===== src/rtl/imm_extend_unit_pkg.sv =====
// Shared constants for the immediate extension unit.
// The decoder and the control logic both use these names for mode and state encodings.
package imm_extend_unit_pkg;

  // Immediate extension modes, as carried on in_mode.
  typedef enum logic [1:0] {
    MODE_SEXT      = 2'b00,
    MODE_ZEXT      = 2'b01,
    MODE_SEXT_SHL1 = 2'b10,
    MODE_CONCAT    = 2'b11
  } mode_e;

  // Control states: IDLE, or holding the upper beat of a CONCAT pair.
  typedef enum logic {
    ST_IDLE    = 1'b0,
    ST_HI_HELD = 1'b1
  } state_e;

endpackage : imm_extend_unit_pkg


===== src/rtl/imm_extend_core.sv =====
// Purely combinational single-beat extension: SEXT, ZEXT or SEXT shifted left by one.
// CONCAT is assembled by the enclosing unit. In that mode this block returns
// the SEXT result, and the unit ignores it.
module imm_extend_core
  import imm_extend_unit_pkg::*;
#(
  parameter int IN_W  = 8,
  parameter int OUT_W = 16
) (
  input  logic [IN_W-1:0]  data_i,
  input  logic [1:0]       mode_i,
  output logic [OUT_W-1:0] data_o
);

  logic [OUT_W-1:0] sext_w;
  logic [OUT_W-1:0] zext_w;
  mode_e            mode_w;

  assign mode_w = mode_e'(mode_i);
  assign sext_w = {{(OUT_W-IN_W){data_i[IN_W-1]}}, data_i};
  assign zext_w = {{(OUT_W-IN_W){1'b0}}, data_i};

  // Select the extension result. The shift drops the MSB of the sign-extended word.
  always_comb begin
    data_o = sext_w;
    case (mode_w)
      MODE_ZEXT:      data_o = zext_w;
      MODE_SEXT_SHL1: data_o = {sext_w[OUT_W-2:0], 1'b0};
      default:        data_o = sext_w;
    endcase
  end

endmodule : imm_extend_core


===== src/rtl/imm_extend_unit.sv =====
// Immediate extension unit. It has a valid/ready input and a one-entry registered output.
// Single-beat modes produce a word one cycle after they are accepted.
// CONCAT takes two beats: the upper part comes first and the lower part second.
// The legal parameter range is IN_W < OUT_W <= 2*IN_W.
module imm_extend_unit
  import imm_extend_unit_pkg::*;
#(
  parameter int IN_W  = 8,
  parameter int OUT_W = 16
) (
  input  logic             clk,
  input  logic             rst_n,
  input  logic             flush,
  input  logic             in_valid,
  output logic             in_ready,
  input  logic [IN_W-1:0]  in_data,
  input  logic [1:0]       in_mode,
  output logic             out_valid,
  input  logic             out_ready,
  output logic [OUT_W-1:0] out_data,
  output logic             hi_pending
);

  localparam int HI_W = OUT_W - IN_W;

  state_e           state_q;
  logic [HI_W-1:0]  hi_q;
  logic             out_valid_q;
  logic [OUT_W-1:0] out_data_q;
  logic             hi_pending_q;
  logic [OUT_W-1:0] ext_d;
  logic             accept;
  mode_e            mode_w;

  assign mode_w = mode_e'(in_mode);

  // The output slot is free when it is empty or is draining this edge. Flush blocks any accept.
  assign in_ready = (!out_valid_q || out_ready) && !flush;
  assign accept   = in_valid && in_ready;

  imm_extend_core #(
    .IN_W  (IN_W),
    .OUT_W (OUT_W)
  ) u_core (
    .data_i (in_data),
    .mode_i (in_mode),
    .data_o (ext_d)
  );

  // Control FSM with output register. Flush has priority over all other events.
  // Reset also clears the held upper part.
  always_ff @(posedge clk or negedge rst_n) begin
    if (!rst_n) begin
      state_q      <= ST_IDLE;
      hi_q         <= '0;
      out_valid_q  <= 1'b0;
      out_data_q   <= '0;
      hi_pending_q <= 1'b0;
    end else if (flush) begin
      state_q      <= ST_IDLE;
      hi_q         <= '0;
      out_valid_q  <= 1'b0;
      hi_pending_q <= 1'b0;
    end else if (accept) begin
      if (state_q == ST_HI_HELD) begin
        // The second beat is always the lower part, whatever its mode.
        out_data_q   <= {hi_q, in_data};
        out_valid_q  <= 1'b1;
        state_q      <= ST_IDLE;
        hi_pending_q <= 1'b0;
      end else if (mode_w == MODE_CONCAT) begin
        // The upper beat produces no word. The slot is free or draining this edge, so it empties.
        hi_q         <= in_data[HI_W-1:0];
        out_valid_q  <= 1'b0;
        state_q      <= ST_HI_HELD;
        hi_pending_q <= 1'b1;
      end else begin
        out_data_q  <= ext_d;
        out_valid_q <= 1'b1;
      end
    end else if (out_ready) begin
      out_valid_q <= 1'b0;
    end
  end

  assign out_valid  = out_valid_q;
  assign out_data   = out_data_q;
  assign hi_pending = hi_pending_q;

endmodule : imm_extend_unit


===== config.mk =====
export PLATFORM = asap7
export DESIGN_NAME = imm_extend_unit
export DESIGN_NICKNAME = d
export VERILOG_FILES = /design/src/rtl/imm_extend_unit_pkg.sv /design/src/rtl/imm_extend_core.sv /design/src/rtl/imm_extend_unit.sv
export SDC_FILE = /design/constraint.sdc
export NUM_CORES = 1
export LEC_CHECK = 0
export ABC_AREA = 0
export BUFFER_PORTS_ARGS = -buffer_cell BUFx4_ASAP7_75t_R
export CAP_MARGIN = 10
export CORE_ASPECT_RATIO = 1.4
export CORE_UTILIZATION = 49
export CORNER = WC
export DETAILED_ROUTE_END_ITERATION = 10
export PLACE_DENSITY = 0.75
export RECOVER_POWER = 50
export SETUP_SLACK_MARGIN = 50.0
export SLEW_MARGIN = 20
export SYNTH_ARGS = -nofsm -noshare
export SYNTH_HDL_FRONTEND = slang
export SYNTH_SLANG_ARGS = --single-unit
export TNS_END_PERCENT = 10

===== constraint.sdc =====
# times in ps, capacitances in fF
create_clock -name clk -period 300 [get_ports clk]
set_clock_uncertainty 5 [all_clocks]
set_input_delay 60 -clock clk [delete_from_list [all_inputs] [get_ports clk]]
set_output_delay 60 -clock clk [all_outputs]
set_load 1 [all_outputs]

===== asap7_excerpts/config.mk =====
# Some lines of asap7/config.mk
# A value set with ?= is a default, which the design's own settings replace.
export DONT_USE_CELLS          = *x1p*_ASAP7* *xp*_ASAP7*
export DONT_USE_CELLS          += SDF* ICG*
export IO_PLACER_H             ?= M4
export IO_PLACER_V             ?= M5
export PLACE_DENSITY ?= 0.60
export MIN_ROUTING_LAYER       ?= M2
export MIN_CLK_ROUTING_LAYER   ?= M4
export MAX_ROUTING_LAYER       ?= M7

===== asap7_excerpts/tech.lef =====
# Some lines of asap7/lef/asap7_tech_1x_201209.lef
LAYER M2
  TYPE ROUTING ;
  DIRECTION HORIZONTAL ;
  WIDTH 0.018 ;
  PITCH 0.045 0.036 ;
END M2
LAYER M3
  TYPE ROUTING ;
  DIRECTION VERTICAL ;
  PITCH 0.036 ;
  WIDTH 0.018 ;
END M3
LAYER M4
  TYPE ROUTING ;
  DIRECTION HORIZONTAL ;
  PITCH 0.048 ;
  WIDTH 0.024 ;
END M4
LAYER M5
  TYPE ROUTING ;
  DIRECTION VERTICAL ;
  PITCH 0.048 ;
  WIDTH 0.024 ;
END M5
LAYER M6
  TYPE ROUTING ;
  DIRECTION HORIZONTAL ;
  PITCH 0.064 ;
  WIDTH 0.032 ;
END M6
LAYER M7
  TYPE ROUTING ;
  DIRECTION VERTICAL ;
  PITCH 0.064 ;
  WIDTH 0.032 ;
  TYPE ROUTING ;
  DIRECTION VERTICAL ;
END M7
# Some lines of asap7/lef/asap7sc7p5t_28_R_1x_220121a.lef
SITE asap7sc7p5t
  CLASS CORE ;
  SIZE 0.054 BY 0.270 ;
END asap7sc7p5t

===== asap7_excerpts/setRC.tcl =====
# Some lines of asap7/setRC.tcl
# kohm/um and fF/um, for estimates until the routed wires are extracted.
set_layer_rc -layer M2 -resistance 4.62311E-02 -capacitance 1.84542E-01
set_layer_rc -layer M3 -resistance 3.63251E-02 -capacitance 1.53955E-01
set_layer_rc -layer M4 -resistance 2.03083E-02 -capacitance 1.89434E-01
set_layer_rc -layer M5 -resistance 1.93005E-02 -capacitance 1.71593E-01
set_layer_rc -layer M6 -resistance 1.18619E-02 -capacitance 1.76146E-01
set_layer_rc -layer M7 -resistance 1.25311E-02 -capacitance 1.47030E-01
set_wire_rc -signal -resistance 3.23151E-02 -capacitance 1.73323E-01
set_wire_rc -clock -resistance 5.13971E-02 -capacitance 1.44549E-01

===== asap7_excerpts/cells.lib =====
/* Excerpt of the cell library that the flow read, with its values unchanged. It holds, for a
   selection of cell families, the type with the most instances after synthesis of the first run.
   Some cells of the worst setup path after synthesis of the first run are included. Some of that
   path's arcs have their delay table, in full. Of an arc's conditions, only those that set its
   delay on the path are kept. The other tables are samples, cut to their first index points. Units
   and nominal conditions, the same in each file, are given once. Other cells, attributes and tables
   are omitted. */
/* asap7/lib/NLDM/asap7sc7p5t_AO_RVT_SS_nldm_211120.lib.gz */
library (asap7sc7p5t_AO_RVT_SS_nldm_211120) {
  delay_model : table_lookup;
  capacitive_load_unit (1,ff);
  leakage_power_unit : "1pW";
  time_unit : "1ps";
  voltage_unit : "1V";
  nom_temperature : 100;
  nom_voltage : 0.63;
  operating_conditions (PVT_0P63V_100C) {
    process : 1;
    temperature : 100;
    voltage : 0.63;
  }
  lu_table_template (delay_template_7x7_x1) {
    variable_1 : input_net_transition;
    variable_2 : total_output_net_capacitance;
  }
  cell (AO21x1_ASAP7_75t_R) {
    area : 0.08748;
    leakage_power () {
      value : 1595.57;
    }
    pin (Y) {
      direction : output;
      function : "(A1 * A2) + (B)";
    }
    pin (A1) {
      direction : input;
      capacitance : 0.514506;
    }
    pin (A2) {
      direction : input;
      capacitance : 0.528252;
    }
    pin (B) {
      direction : input;
      capacitance : 0.529141;
    }
  }
  cell (AO32x1_ASAP7_75t_R) {
    area : 0.11664;
    pin (Y) {
      direction : output;
      function : "(A1 * A2 * A3) + (B1 * B2)";
      timing () {
        related_pin : "B1";
        timing_sense : positive_unate;
        timing_type : combinational;
        when : "(A1 * A2 * !A3 * B2)";
        cell_fall (delay_template_7x7_x1) {
          index_1 ("5, 10, 20, 40, 80, 160, 320");
          index_2 ("0.72, 1.44, 2.88, 5.76, 11.52, 23.04, 46.08");
          values ( \
            "42.4077, 47.6531, 56.3543, 71.5265, 100.015, 156, 267.51", \
            "43.5939, 48.8593, 57.5465, 72.7447, 101.227, 157.206, 268.717", \
            "46.2675, 51.5442, 60.2453, 75.4225, 103.915, 159.905, 271.419", \
            "52.4547, 57.7129, 66.4182, 81.6051, 110.09, 166.094, 277.609", \
            "63.6341, 69.0472, 77.8756, 93.0888, 121.569, 177.592, 289.085", \
            "79.5683, 85.2934, 94.5425, 110.24, 139.163, 195.131, 306.596", \
            "100.477, 106.765, 116.512, 132.692, 161.716, 218.307, 329.899" \
          );
        }
      }
    }
    pin (A1) {
      direction : input;
      capacitance : 0.466978;
    }
    pin (A2) {
      direction : input;
      capacitance : 0.382854;
    }
    pin (A3) {
      direction : input;
      capacitance : 0.431154;
    }
    pin (B1) {
      direction : input;
      capacitance : 0.415392;
    }
    pin (B2) {
      direction : input;
      capacitance : 0.373094;
    }
  }
}
/* asap7/lib/NLDM/asap7sc7p5t_INVBUF_RVT_SS_nldm_220122.lib.gz */
library (asap7sc7p5t_INVBUF_RVT_SS_nldm_211120) {
  cell (INVx1_ASAP7_75t_R) {
    area : 0.04374;
    leakage_power () {
      value : 707.158;
    }
    pin (Y) {
      direction : output;
      function : "!A";
    }
    pin (A) {
      direction : input;
      capacitance : 0.578766;
    }
  }
}
/* asap7/lib/NLDM/asap7sc7p5t_SEQ_RVT_SS_nldm_220123.lib */
library (asap7sc7p5t_SEQ_RVT_SS_nldm_220123) {
  lu_table_template (delay_template_7x7) {
    variable_1 : input_net_transition;
    variable_2 : total_output_net_capacitance;
  }
  power_lut_template (passive_power_template_7x1) {
    variable_1 : input_transition_time;
  }
  cell (DFFASRHQNx1_ASAP7_75t_R) {
    area : 0.37908;
    leakage_power () {
      value : 4004.39;
    }
    pin (QN) {
      direction : output;
      function : "IQN";
      timing () {
        related_pin : "CLK";
        timing_sense : non_unate;
        timing_type : rising_edge;
        cell_fall (delay_template_7x7) {
          index_1 ("5, 10, 20, 40, 80, 160, 320");
          index_2 ("0.72, 1.44, 2.88, 5.76, 11.52, 23.04, 46.08");
          values ( \
            "80.3453, 89.6984, 103.894, 124.444, 157.11, 215.258, 327.35", \
            "82.1774, 91.5516, 105.75, 126.286, 158.988, 217.08, 329.112", \
            "85.879, 95.2297, 109.433, 129.978, 162.66, 220.817, 332.963", \
            "92.7843, 102.134, 116.347, 136.878, 169.595, 227.733, 339.94", \
            "103.8, 113.186, 127.4, 147.952, 180.674, 238.76, 350.848", \
            "119.48, 128.851, 143.06, 163.615, 196.357, 254.443, 366.515", \
            "141.763, 151.05, 165.217, 185.76, 218.484, 276.574, 388.898" \
          );
        }
      }
    }
    pin (CLK) {
      direction : input;
      capacitance : 0.433982;
      internal_power () {
        when : "(!D * !RESETN * !SETN * !QN)";
        rise_power (passive_power_template_7x1) {
          index_1 ("5, 10");
          values ( \
            "0.212268, 0.210696" \
          );
        }
      }
    }
    pin (D) {
      direction : input;
      capacitance : 0.527811;
    }
    pin (RESETN) {
      direction : input;
      capacitance : 0.704025;
    }
    pin (SETN) {
      direction : input;
      capacitance : 1.02641;
    }
    ff (IQN,IQNN) {
      clear : "!SETN";
      clocked_on : "CLK";
      next_state : "!D";
      preset : "!RESETN";
    }
  }
}
/* asap7/lib/NLDM/asap7sc7p5t_SIMPLE_RVT_SS_nldm_211120.lib.gz */
library (asap7sc7p5t_SIMPLE_RVT_SS_nldm_211120) {
  lu_table_template (delay_template_7x7_x1) {
    variable_1 : input_net_transition;
    variable_2 : total_output_net_capacitance;
  }
  power_lut_template (power_template_7x7_x1) {
    variable_1 : input_transition_time;
    variable_2 : total_output_net_capacitance;
  }
  cell (NOR2x1_ASAP7_75t_R) {
    area : 0.08748;
    leakage_power () {
      value : 1352.53;
    }
    pin (Y) {
      direction : output;
      function : "(!A * !B)";
      internal_power () {
        related_pin : "B";
        rise_power (power_template_7x7_x1) {
          index_1 ("5, 10, 20");
          index_2 ("0.72, 1.44");
          values ( \
            "0.179063, 0.181669", \
            "0.174262, 0.177388", \
            "0.170389, 0.172932" \
          );
        }
      }
    }
    pin (A) {
      direction : input;
      capacitance : 0.940205;
    }
    pin (B) {
      direction : input;
      capacitance : 0.955654;
    }
  }
  cell (OR3x1_ASAP7_75t_R) {
    area : 0.08748;
    leakage_power () {
      value : 1201.74;
    }
    pin (Y) {
      direction : output;
      function : "(A) + (B) + (C)";
    }
    pin (A) {
      direction : input;
      capacitance : 0.549179;
    }
    pin (B) {
      direction : input;
      capacitance : 0.510903;
    }
    pin (C) {
      direction : input;
      capacitance : 0.511424;
    }
  }
  cell (OR4x1_ASAP7_75t_R) {
    area : 0.10206;
    pin (Y) {
      direction : output;
      function : "(A) + (B) + (C) + (D)";
      timing () {
        related_pin : "D";
        timing_sense : positive_unate;
        timing_type : combinational;
        cell_fall (delay_template_7x7_x1) {
          index_1 ("5, 10, 20, 40, 80, 160, 320");
          index_2 ("0.72, 1.44, 2.88, 5.76, 11.52, 23.04, 46.08");
          values ( \
            "56.8821, 63.1783, 73.3117, 90.016, 119.582, 175.923, 287.422", \
            "57.9101, 64.2198, 74.318, 91.0416, 120.609, 176.954, 288.462", \
            "59.705, 66.0229, 76.118, 92.8381, 122.403, 178.752, 290.258", \
            "62.8918, 69.2171, 79.3043, 96.0238, 125.631, 181.93, 293.455", \
            "68.3739, 74.7798, 84.9038, 101.72, 131.353, 187.615, 299.114", \
            "75.2236, 81.9544, 92.5313, 109.861, 140.027, 196.596, 308.073", \
            "85.4376, 92.6479, 103.887, 121.816, 152.666, 209.758, 321.758" \
          );
        }
      }
    }
    pin (A) {
      direction : input;
      capacitance : 0.553988;
    }
    pin (B) {
      direction : input;
      capacitance : 0.50988;
    }
    pin (C) {
      direction : input;
      capacitance : 0.505853;
    }
    pin (D) {
      direction : input;
      capacitance : 0.524946;
    }
  }
}

# The excerpt's cells in the synthesized netlist of the first run

Cells by type:

| library cell     | count | area of all instances (sq um) |
|---|---|---|
| DFFASRHQNx1      | 27    | 10.235 |
| INVx1            | 22    | 0.962 |
| NOR2x1           | 12    | 1.050 |
| AO21x1           | 9     | 0.787 |
| OR3x1            | 9     | 0.787 |
| AO32x1           | 8     | 0.933 |
| OR4x1            | 1     | 0.102 |
| other types (16) | 50    | 5.613 |
| all cells        | 138   | 20.470 |

# Worst setup path after synthesis of the first run, arc by arc

Ideal clock, no wire load.

Path type: register to register
Launch clock arrival: 0.0 ps

Arc by arc:

| library cell | timing arc | transitions  | input transition (ps) | fanout | load capacitance (fF) | cell delay (ps) |
|---|---|---|---|---|---|---|
| DFFASRHQNx1  | CLK -> QN  | rise -> fall | 0.0                   | 4      | 2.31                  | 96.4 |
| AND3x1       | A -> Y     | fall -> fall | 54.0                  | 3      | 1.99                  | 41.2 |
| OR4x1        | D -> Y     | fall -> fall | 25.4                  | 7      | 3.61                  | 81.2 |
| BUFx6f       | A -> Y     | fall -> fall | 51.2                  | 10     | 5.22                  | 41.3 |
| AO32x1       | B1 -> Y    | fall -> fall | 17.4                  | 1      | 0.59                  | 44.6 |
| BUFx3        | A -> Y     | fall -> fall | 17.4                  | 1      | 0.52                  | 27.0 |

Arrival time: 331.7 ps
Required time: 284.1 ps
Path slack: -47.6 ps

==> reports/results.txt, run 1 <==
grt total ovfl - 0
Post-DP Area - 26.2 µm²
Slew Viols, Final - 0
CP bufs+invs - 1
clock sinks - 27
CP max stage cell - DFFASRHQNx1
area leader, netlist - DFFASRHQNx1
Post-Synthesis Cells - 138
First-pass DRT Iterations - 2
syn avg cell area - 0.148 µm²
clock latency on the worst-skew pair - 73 ps
Slew @ Worst Pin - 177 ps
largest net degree at the start of global routing - 28
failing checks - setup timing
Critical Path AT - 286 ps
CP top delay family - flip-flops
final worst slack - -51.4 ps
worst-path maximum fanout - 2
critical-path cell list - OR2x2 -> AND2x4 -> BUFx6f
CTS Buf Count - 3
ANT cells - 0
I/O pins - 34
CTS H-tree lvls - 1
clk buf depth - 2
Crit. End Element - primary output
synth-to-layout area growth - 35.6%
vias after detailed routing - 1439
Ys Warns - 1
Hold WS - 12.0 ps
share of layout cells above drive strength 1 - 38.7%
die area - 72.0 µm²
CTS tree - built
nets - 220
minimum clock period - 351 ps
Clk pin slew, worst setup/hold paths - 67 ps
Tcrit/Tclk final - 117%
Core Area - 40.8 µm²
drt wl/cell - 1.47 µm
initial core utilization - 50.1%
initial drt markers - 31
Worst Setup Start Kind - flop
vias in the first global route - 1443
Crit path largest cell delay - 111 ps
Antenna Nets Post-Route - 0
Post-DP HPWL - 292 µm
Worst EP required - 235 ps
synth top area cells - DFFASRHQNx1 (50%), NOR3x1 (6.3%), NOR2x1 (5.1%)
Max Fclk - 2.85 GHz
total global-route track usage - 6.79%
count of cell types in the netlist - 23
worst vdd ir - 3.72 mV
row count - 28
design area - 27.8 µm²
WL final - 382 µm
status - finished with violations
post-synthesis sequential area ratio - 50.0%
root buffer cell - BUFx2
Synth Cell Area - 20.5 µm²
unrepaired setup endpoints after global routing - true
WS Path Type - reg2out
P per Cell Area - 6640 nW/µm²
Yosys top cell area share - 50.0%
max_slew headroom - 44.5%
vias per cell - 5.53
DRC viols - 0
final setup TNS - -1029 ps
first-pass GRT wire length - 642 µm
final setup fails - 29
HP Class - in2reg
max-cap violation count - 0
Die Ht - 9.65 µm
Yosys reg bits - 27
Hold Vio Cnt, Final - 0
static leakage - 274 nW
die width - 7.46 µm
# port buffers - 33
RD Place Congestion - 0.529
-- where the power goes --
group	switching (W)	total [W]	internal, W	leakage (nW)
Combinational	0.0000294	0.0000690	0.0000393	211
Sequential	0.00000445	0.0000817	0.0000772	59.3
Clock	0.0000231	0.0000337	0.0000106	3.77
-- worst paths after layout --
kind	start	endpoint	slack [ps]	cells after the start
worst max-delay path	out_valid	in_ready	-51	3
worst min-delay path	in_data[1]	hi_q[1]	12	2
worst max register to register	out_valid	out_data[13]	-47	6
worst min register to register	out_data[6]	out_data[6]	96	2
max in group asynchronous	rst_n	hi_q[3]	220	2
min in group asynchronous	rst_n	out_data[14]	24	2
-- cell families after synthesis --
family	Yosys count	synth area share (%)
other cells	1	0.214
flops	27	50.0
simple gates	37	18.9
compound gates	35	18.5
buf+inv	38	12.3
-- cells in the mapped netlist, drive strengths merged --
cell type   n
INV        22
OR3         9
AND3        1
OR4         1
AND5        1
OA21        8
OA211       2
DFFASRHQN  27
AO32        8
NOR3        8
AO22        7
TIEHI       1
AO21       10
BUF        16
NAND2       1
AND2        1
AND4        1
NOR2       12
OR2         2
-- cell usage in the layout (no fill, tap or decap) --
cell / n
AND2x4: 1
AND3x2: 1
AND4x1: 1
AND5x1: 1
AO21x1: 9
AO21x2: 1
AO22x1: 7
AO32x1: 8
BUFx2: 16
BUFx3: 5
BUFx4: 13
BUFx4f: 12
BUFx6f: 10
DFFASRHQNx1: 27
INVx1: 16
INVx2: 5
INVx3: 1
NAND2x1: 1
NOR2x1: 10
NOR2x2: 2
NOR3x1: 8
OA211x2: 2
OA21x2: 8
OR2x2: 2
OR3x1: 9
OR4x1: 1
TIEHIx1: 27
-- metal layers --
| layer | track usage, % | wire length, µm | up-vias |
|---|---|---|---|
| M1 | - | - | 564 |
| M7 | 0 | 0 | - |
| M3 | 14.7 | 200 | 78 |
| M2 | 13.9 | 133 | 780 |
| M4 | 1.96 | 31 | 17 |
| M5 | 2.43 | 18 | 0 |
| M6 | 0 | 0 | 0 |
-- registers in the layout, summed over array words and instances (netlist names) --
signal	flops
out_data	16
out_valid	1
state_q	1
hi_q	8
hi_pending	1
-- timing repair --
action | 4_1_cts | 5_1_grt
setup buffers | 3 | 0
gates cloned | 1 | 0
resized for setup | 30 | 11
pin swaps | 17 | 9
hold buffers | 1 | 0
setup endpoints to repair | 46 | 46
endpoints found under the hold margin | 27 | 0
-- worst reg2reg max path, delay by kind of cell (launching register included) --
kind / cells / stage delay [ps]
AOI/OAI and AO/OA: 1 / 27
DFF: 1 / 104
buffers and inverters: 2 / 77
and+or+nand+nor: 3 / 133
-- metrics by stage --
stage               cells  power (W)  utilization [%]  setup slack (ps)
CTS                   260   0.000183             67.5             -53.3
floorplan             164   0.000121                -             -40.0
global placement      251   0.000144             64.3             -24.0
global route          260   0.000191             68.0             -59.9
finish                260   0.000184             68.0             -51.4
detailed placement    251   0.000145             64.3             -26.2
-- layout make-up --
cell class / instances / area, µm²
clock buffers: 4 / 0.292
repair buffers: 52 / 5.50
well taps: 56 / 1.63
inverters: 22 / 1.06
flip-flops and latches: 27 / 10.2
fillers: 203 / 13.1
tie cells: 27 / 1.18
multi-input cells: 72 / 7.86
Note: power is estimated with default switching activity, not from simulation.
==> run 2, diff against run 1 <==
REMOVE_ABC_BUFFERS = 1   (was not set)
==> run 2 against run 1 <==
The run still ends with setup timing unresolved. Hold slack worse by 2.2 ps. First-iteration DRC count grew 55%. Largest cell class unchanged. Final cell count increased by 0.77%. Global-route usage hardly changed. Via count increased by 1.9%. Critical path type unchanged. Core utilization grew 1.2 points.
==> reports/results.txt, run 2 (synthesized netlist as in run 1, its figures left out) <==
vias in the first global route - 1435
critical-path cell list - OR2x2 -> AND2x4 -> BUFx6f
Worst EP required - 235 ps
WL final - 390 µm
Post-DP Area - 26.4 µm²
ANT cells - 0
CP top delay family - flip-flops
final setup TNS - -783 ps
register area - 10.2 µm²
Worst path depth - 3
clock sinks - 27
Hold Vio Cnt, Final - 0
Die Ht - 9.65 µm
Tcrit/Tclk final - 116%
# port buffers - 33
total power - 0.000195 W
max reg flops - 16
initial drt markers - 48
vias per cell - 5.60
unrepaired setup endpoints after global routing - true
RD Place Congestion - 0.539
root buffer cell - BUFx2
Worst Setup Start Kind - flop
Crit path largest cell delay - 107 ps
first-pass GRT wire length - 637 µm
CTS H-tree lvls - 1
drt wl/cell - 1.49 µm
r2r setup slk - -36 ps
Slew Viols, Final - 0
status - finished with violations
Worst setup startpoint - out_valid
nets - 222
final setup fails - 29
clk buf depth - 2
grt total ovfl - 0
CTS tree - built
share of layout cells above drive strength 1 - 39.8%
vias after detailed routing - 1467
row count - 28
Critical Path AT - 282 ps
HP Class - in2reg
capturing point of the worst reg2reg path - hi_q[3]
die width - 7.46 µm
I/O pins - 34
max_slew headroom - 46.2%
Core Area - 40.8 µm²
static leakage - 285 nW
CP bufs+invs - 1
Antenna Nets Post-Route - 0
design area - 28.3 µm²
DRC viols - 0
# fillers - 228
die area - 72.0 µm²
worst reg2reg startpoint - out_valid
clock latency on the worst-skew pair - 75 ps
hold path cells - 2
most frequent cells in the layout - DFFASRHQNx1 (27), TIEHIx1 (27), INVx1 (17), BUFx2 (15)
total global-route track usage - 6.82%
CTS Buf Count - 3
Clk pin slew, worst setup/hold paths - 69 ps
failing checks - setup timing
WS Path Type - reg2out
worst-path maximum fanout - 2
Slew @ Worst Pin - 172 ps
worst setup path end - in_ready
synth-to-layout area growth - 38.1%
final worst slack - -47.3 ps
P per Cell Area - 6890 nW/µm²
largest net degree at the start of global routing - 28
Max Fclk - 2.88 GHz
Crit. End Element - primary output
Post-DP HPWL - 301 µm
CP max stage cell - DFFASRHQNx1
First-pass DRT Iterations - 2
worst vdd ir - 3.66 mV
max-cap violation count - 0
area occupied by multi-input gates - 8.05 µm²
minimum clock period - 347 ps
FF-to-FF path depth - 6
initial core utilization - 50.1%
run 2: how the worst min path moves through the flow:
stage               startpoint            to  slack [ps]
detailed placement       rst_n  out_data[10]          80
floorplan                rst_n    hi_pending          27
global route        in_data[2]       hi_q[2]           6
global placement         rst_n  out_data[12]          80
finish              in_data[2]       hi_q[2]          10
CTS                      rst_n  out_data[10]           3
run 2: where the power goes:
group | leakage (nW) | total (W) | internal (W) | switching [W]
clock network | 7.07 | 0.0000431 | 0.0000191 | 0.0000240
registers | 59.3 | 0.0000817 | 0.0000772 | 0.00000447
logic | 219 | 0.0000700 | 0.0000396 | 0.0000302
total | 285 | 0.000195 | 0.000136 | 0.0000586
run 2: per-layer routing:
metal  vias to the layer above  wire length (µm)  GRT usage (%)
M5                           0                10           2.02
M4                          16                35           2.64
M2                         803               126           12.3
M1                         567                 -              -
M3                          81               219           16.0
M7                           -                 0              0
M6                           0                 0              0
run 2: area by class of cell:
type / instances / share of cell area, %
Inverter: 22 / 3.71
Sequential cell: 27 / 36.2
Timing Repair Buffer: 54 / 20.2
Clock buffer: 4 / 1.50
Tie cell: 27 / 4.18
Tap cell: 56 / 5.78
Multi-Input combinational cell: 72 / 28.5
run 2: repair_timing:
| action | 4_1_cts | 5_1_grt |
|---|---|---|
| hold buffers | 1 | 0 |
| gates cloned | 0 | 1 |
| pin swaps | 5 | 1 |
| setup endpoints to repair | 46 | 46 |
| setup buffers | 2 | 0 |
| endpoints found under the hold margin | 27 | 0 |
| resized for setup | 34 | 12 |
run 2: through the flow:
step | hold WS [ps] | instances | util, % | setup slack (ps)
2_1_floorplan | 26.8 | 148 | - | -189
5_1_grt | 5.67 | 262 | 69.3 | -58.0
3_5_place_dp | 80.4 | 254 | 64.8 | -25.7
4_1_cts | 2.72 | 261 | 68.3 | -48.4
3_3_place_gp | 79.9 | 254 | 64.8 | -21.9
6_report | 9.74 | 262 | 69.3 | -47.3
==> run 3, diff against run 2 <==
CORE_UTILIZATION = 55   (was 49)
PLACE_DENSITY = 0.79   (was 0.75)
clock period = 430 ps   (was 300 ps; I/O delays follow)
==> run 3 against run 2 <==
The run now ends clean. Worst setup slack improved by 100 ps. Wire length decreased by 4.4%. Via count decreased by 1.8%. Global-route usage up 0.24 points. Cell area fell by 8.5%. First-iteration DRC count decreased by 6.3%. Non-clock buffer count fell by 13. Sequential share of layout area grew 3.3 points. Clock power decreased by 45%. Critical endpoint unchanged. Highest routed layer unchanged.
==> reports/results.txt, run 3 (synthesized netlist as in run 1, its figures left out) <==
Max Fclk - 2.65 GHz
ANT cells - 0
M2 track demand over resource - 14.2%
most frequent cells in the layout - BUFx4 (31), DFFASRHQNx1 (27), TIEHIx1 (27), INVx1 (22)
CP max stage cell - DFFASRHQNx1
CTS Buf Count - 3
minimum clock period - 377 ps
Post-DP HPWL - 284 µm
Slew Viols, Final - 0
Sw Ratio - 30.6%
Slew @ Worst Pin - 179 ps
I/O pins - 34
CTS H-tree lvls - 1
sequential power share - 46.2%
# port buffers - 33
WL final - 373 µm
first-pass GRT wire length - 613 µm
unrepaired setup endpoints after global routing - true
CTS tree - built
Setup WS pre-CTS - 37.9 ps
WS Path Type - reg2out
initial drt markers - 45
Crit. End Element - primary output
clock latency on the worst-skew pair - 74 ps
worst vdd ir - 2.22 mV
DRC viols - 0
die width - 7.16 µm
HP Class - in2async
critical-path cell list - OR2x2 -> AND2x4 -> BUFx4f
vias in the first global route - 1344
First-pass DRT Iterations - 2
M4 Usage GRT - 3.28%
final setup TNS - 0 ps
die area - 66.0 µm²
cell internal pwr - 0.0000849 W
status - finished clean
initial core utilization - 56.8%
total global-route track usage - 7.07%
Critical Path AT - 286 ps
Clk pin slew, worst setup/hold paths - 67 ps
P per Cell Area - 4740 nW/µm²
Tcrit/Tclk final - 87.7%
Worst Setup Start Kind - flop
static leakage - 234 nW
Psw - 0.0000376 W
Post-Layout Cell Count - 245
max-cap violation count - 0
final setup fails - 0
Crit path largest cell delay - 109 ps
drt wl/cell - 1.52 µm
clock sinks - 27
nets - 209
root buffer cell - BUFx2
Core Area - 36.0 µm²
RD Place Congestion - 0.510
Hold Vio Cnt, Final - 0
share of layout cells above drive strength 1 - 31.1%
max_slew headroom - 44.1%
grt peak-use layer - M3
most common cell after layout, fill and taps aside - BUFx4
Antenna Nets Post-Route - 0
Comb power frac - 34.4%
clk buf depth - 2
fin util - 71.9%
largest net degree at the start of global routing - 28
placed insts - 236
row count - 26
Worst EP required - 339 ps
Die Ht - 9.22 µm
vias per cell - 5.88
worst-path maximum fanout - 2
Clk pwr share - 19.4%
hold_buf cts - 0
final worst slack - 53.0 ps
vias after detailed routing - 1440
grt total ovfl - 0
max reg flops - 16
M3 Usage GRT - 14.7%
synth-to-layout area growth - 26.4%
-- run 3: through the flow --
step	hold slack (ps)	cell area [µm²]	power, W
6_report	24.1	25.9	0.000123
5_1_grt	23.5	25.9	0.000127
4_1_cts	9.15	25.7	0.000123
3_5_place_dp	95.6	25.2	0.0000996
3_3_place_gp	94.9	25.2	0.0000989
2_1_floorplan	52.8	20.0	0.0000786
-- run 3: final timing paths --
check	endpoint	from	slack (ps)	cells past startpoint
max	in_ready	out_valid	53	3
min	out_data[13]	rst_n	24	1
max reg2reg	hi_q[2]	state_q	56	5
min reg2reg	out_data[5]	out_data[5]	93	2
max in group asynchronous	hi_q[7]	rst_n	351	1
min in group clk	hi_q[4]	in_data[4]	38	2
-- run 3: final cells by class --
cell class | instances | area (µm²)
Sequential cell | 27 | 10.2
Fill cell | 188 | 10.1
Multi-Input combinational cell | 72 | 7.74
Timing Repair Buffer | 41 | 3.95
Tap cell | 52 | 1.52
Tie cell | 27 | 1.18
Inverter | 22 | 0.962
Clock buffer | 4 | 0.292
-- run 3: power by group through the flow --
stage | registers, W | clock network [W] | logic, W
after detailed placement | 0.0000583 | 0 | 0.0000412
after global placement | 0.0000582 | 0 | 0.0000407
final | 0.0000567 | 0.0000238 | 0.0000422
after CTS | 0.0000568 | 0.0000239 | 0.0000423
after floorplan | 0.0000582 | 0 | 0.0000204
after global routing | 0.0000571 | 0.0000256 | 0.0000444
-- run 3: layer usage --
metal | vias to the layer above | routed length [µm] | share of wire (%)
M5 | 0 | 14 | 3.8
M6 | 0 | 0 | 0
M7 | - | 0 | 0
M2 | 793 | 119 | 32
M4 | 15 | 42 | 11
M1 | 542 | - | -
M3 | 90 | 197 | 53
-- run 3: timing repair --
| item | in CTS | in global routing |
|---|---|---|
| endpoints found under the setup margin | 14 | 11 |
| resized for setup | 2 | 1 |
| setup buffers | 3 | 2 |
| cloned | 0 | 0 |
| pin swaps | 1 | 1 |
-- run 3: critical path: cells and delay by family, from the launching register on --
family,cells,cell delay (ps)
buffers and inverters,1,26
DFF,1,109
and+or+nand+nor,2,77
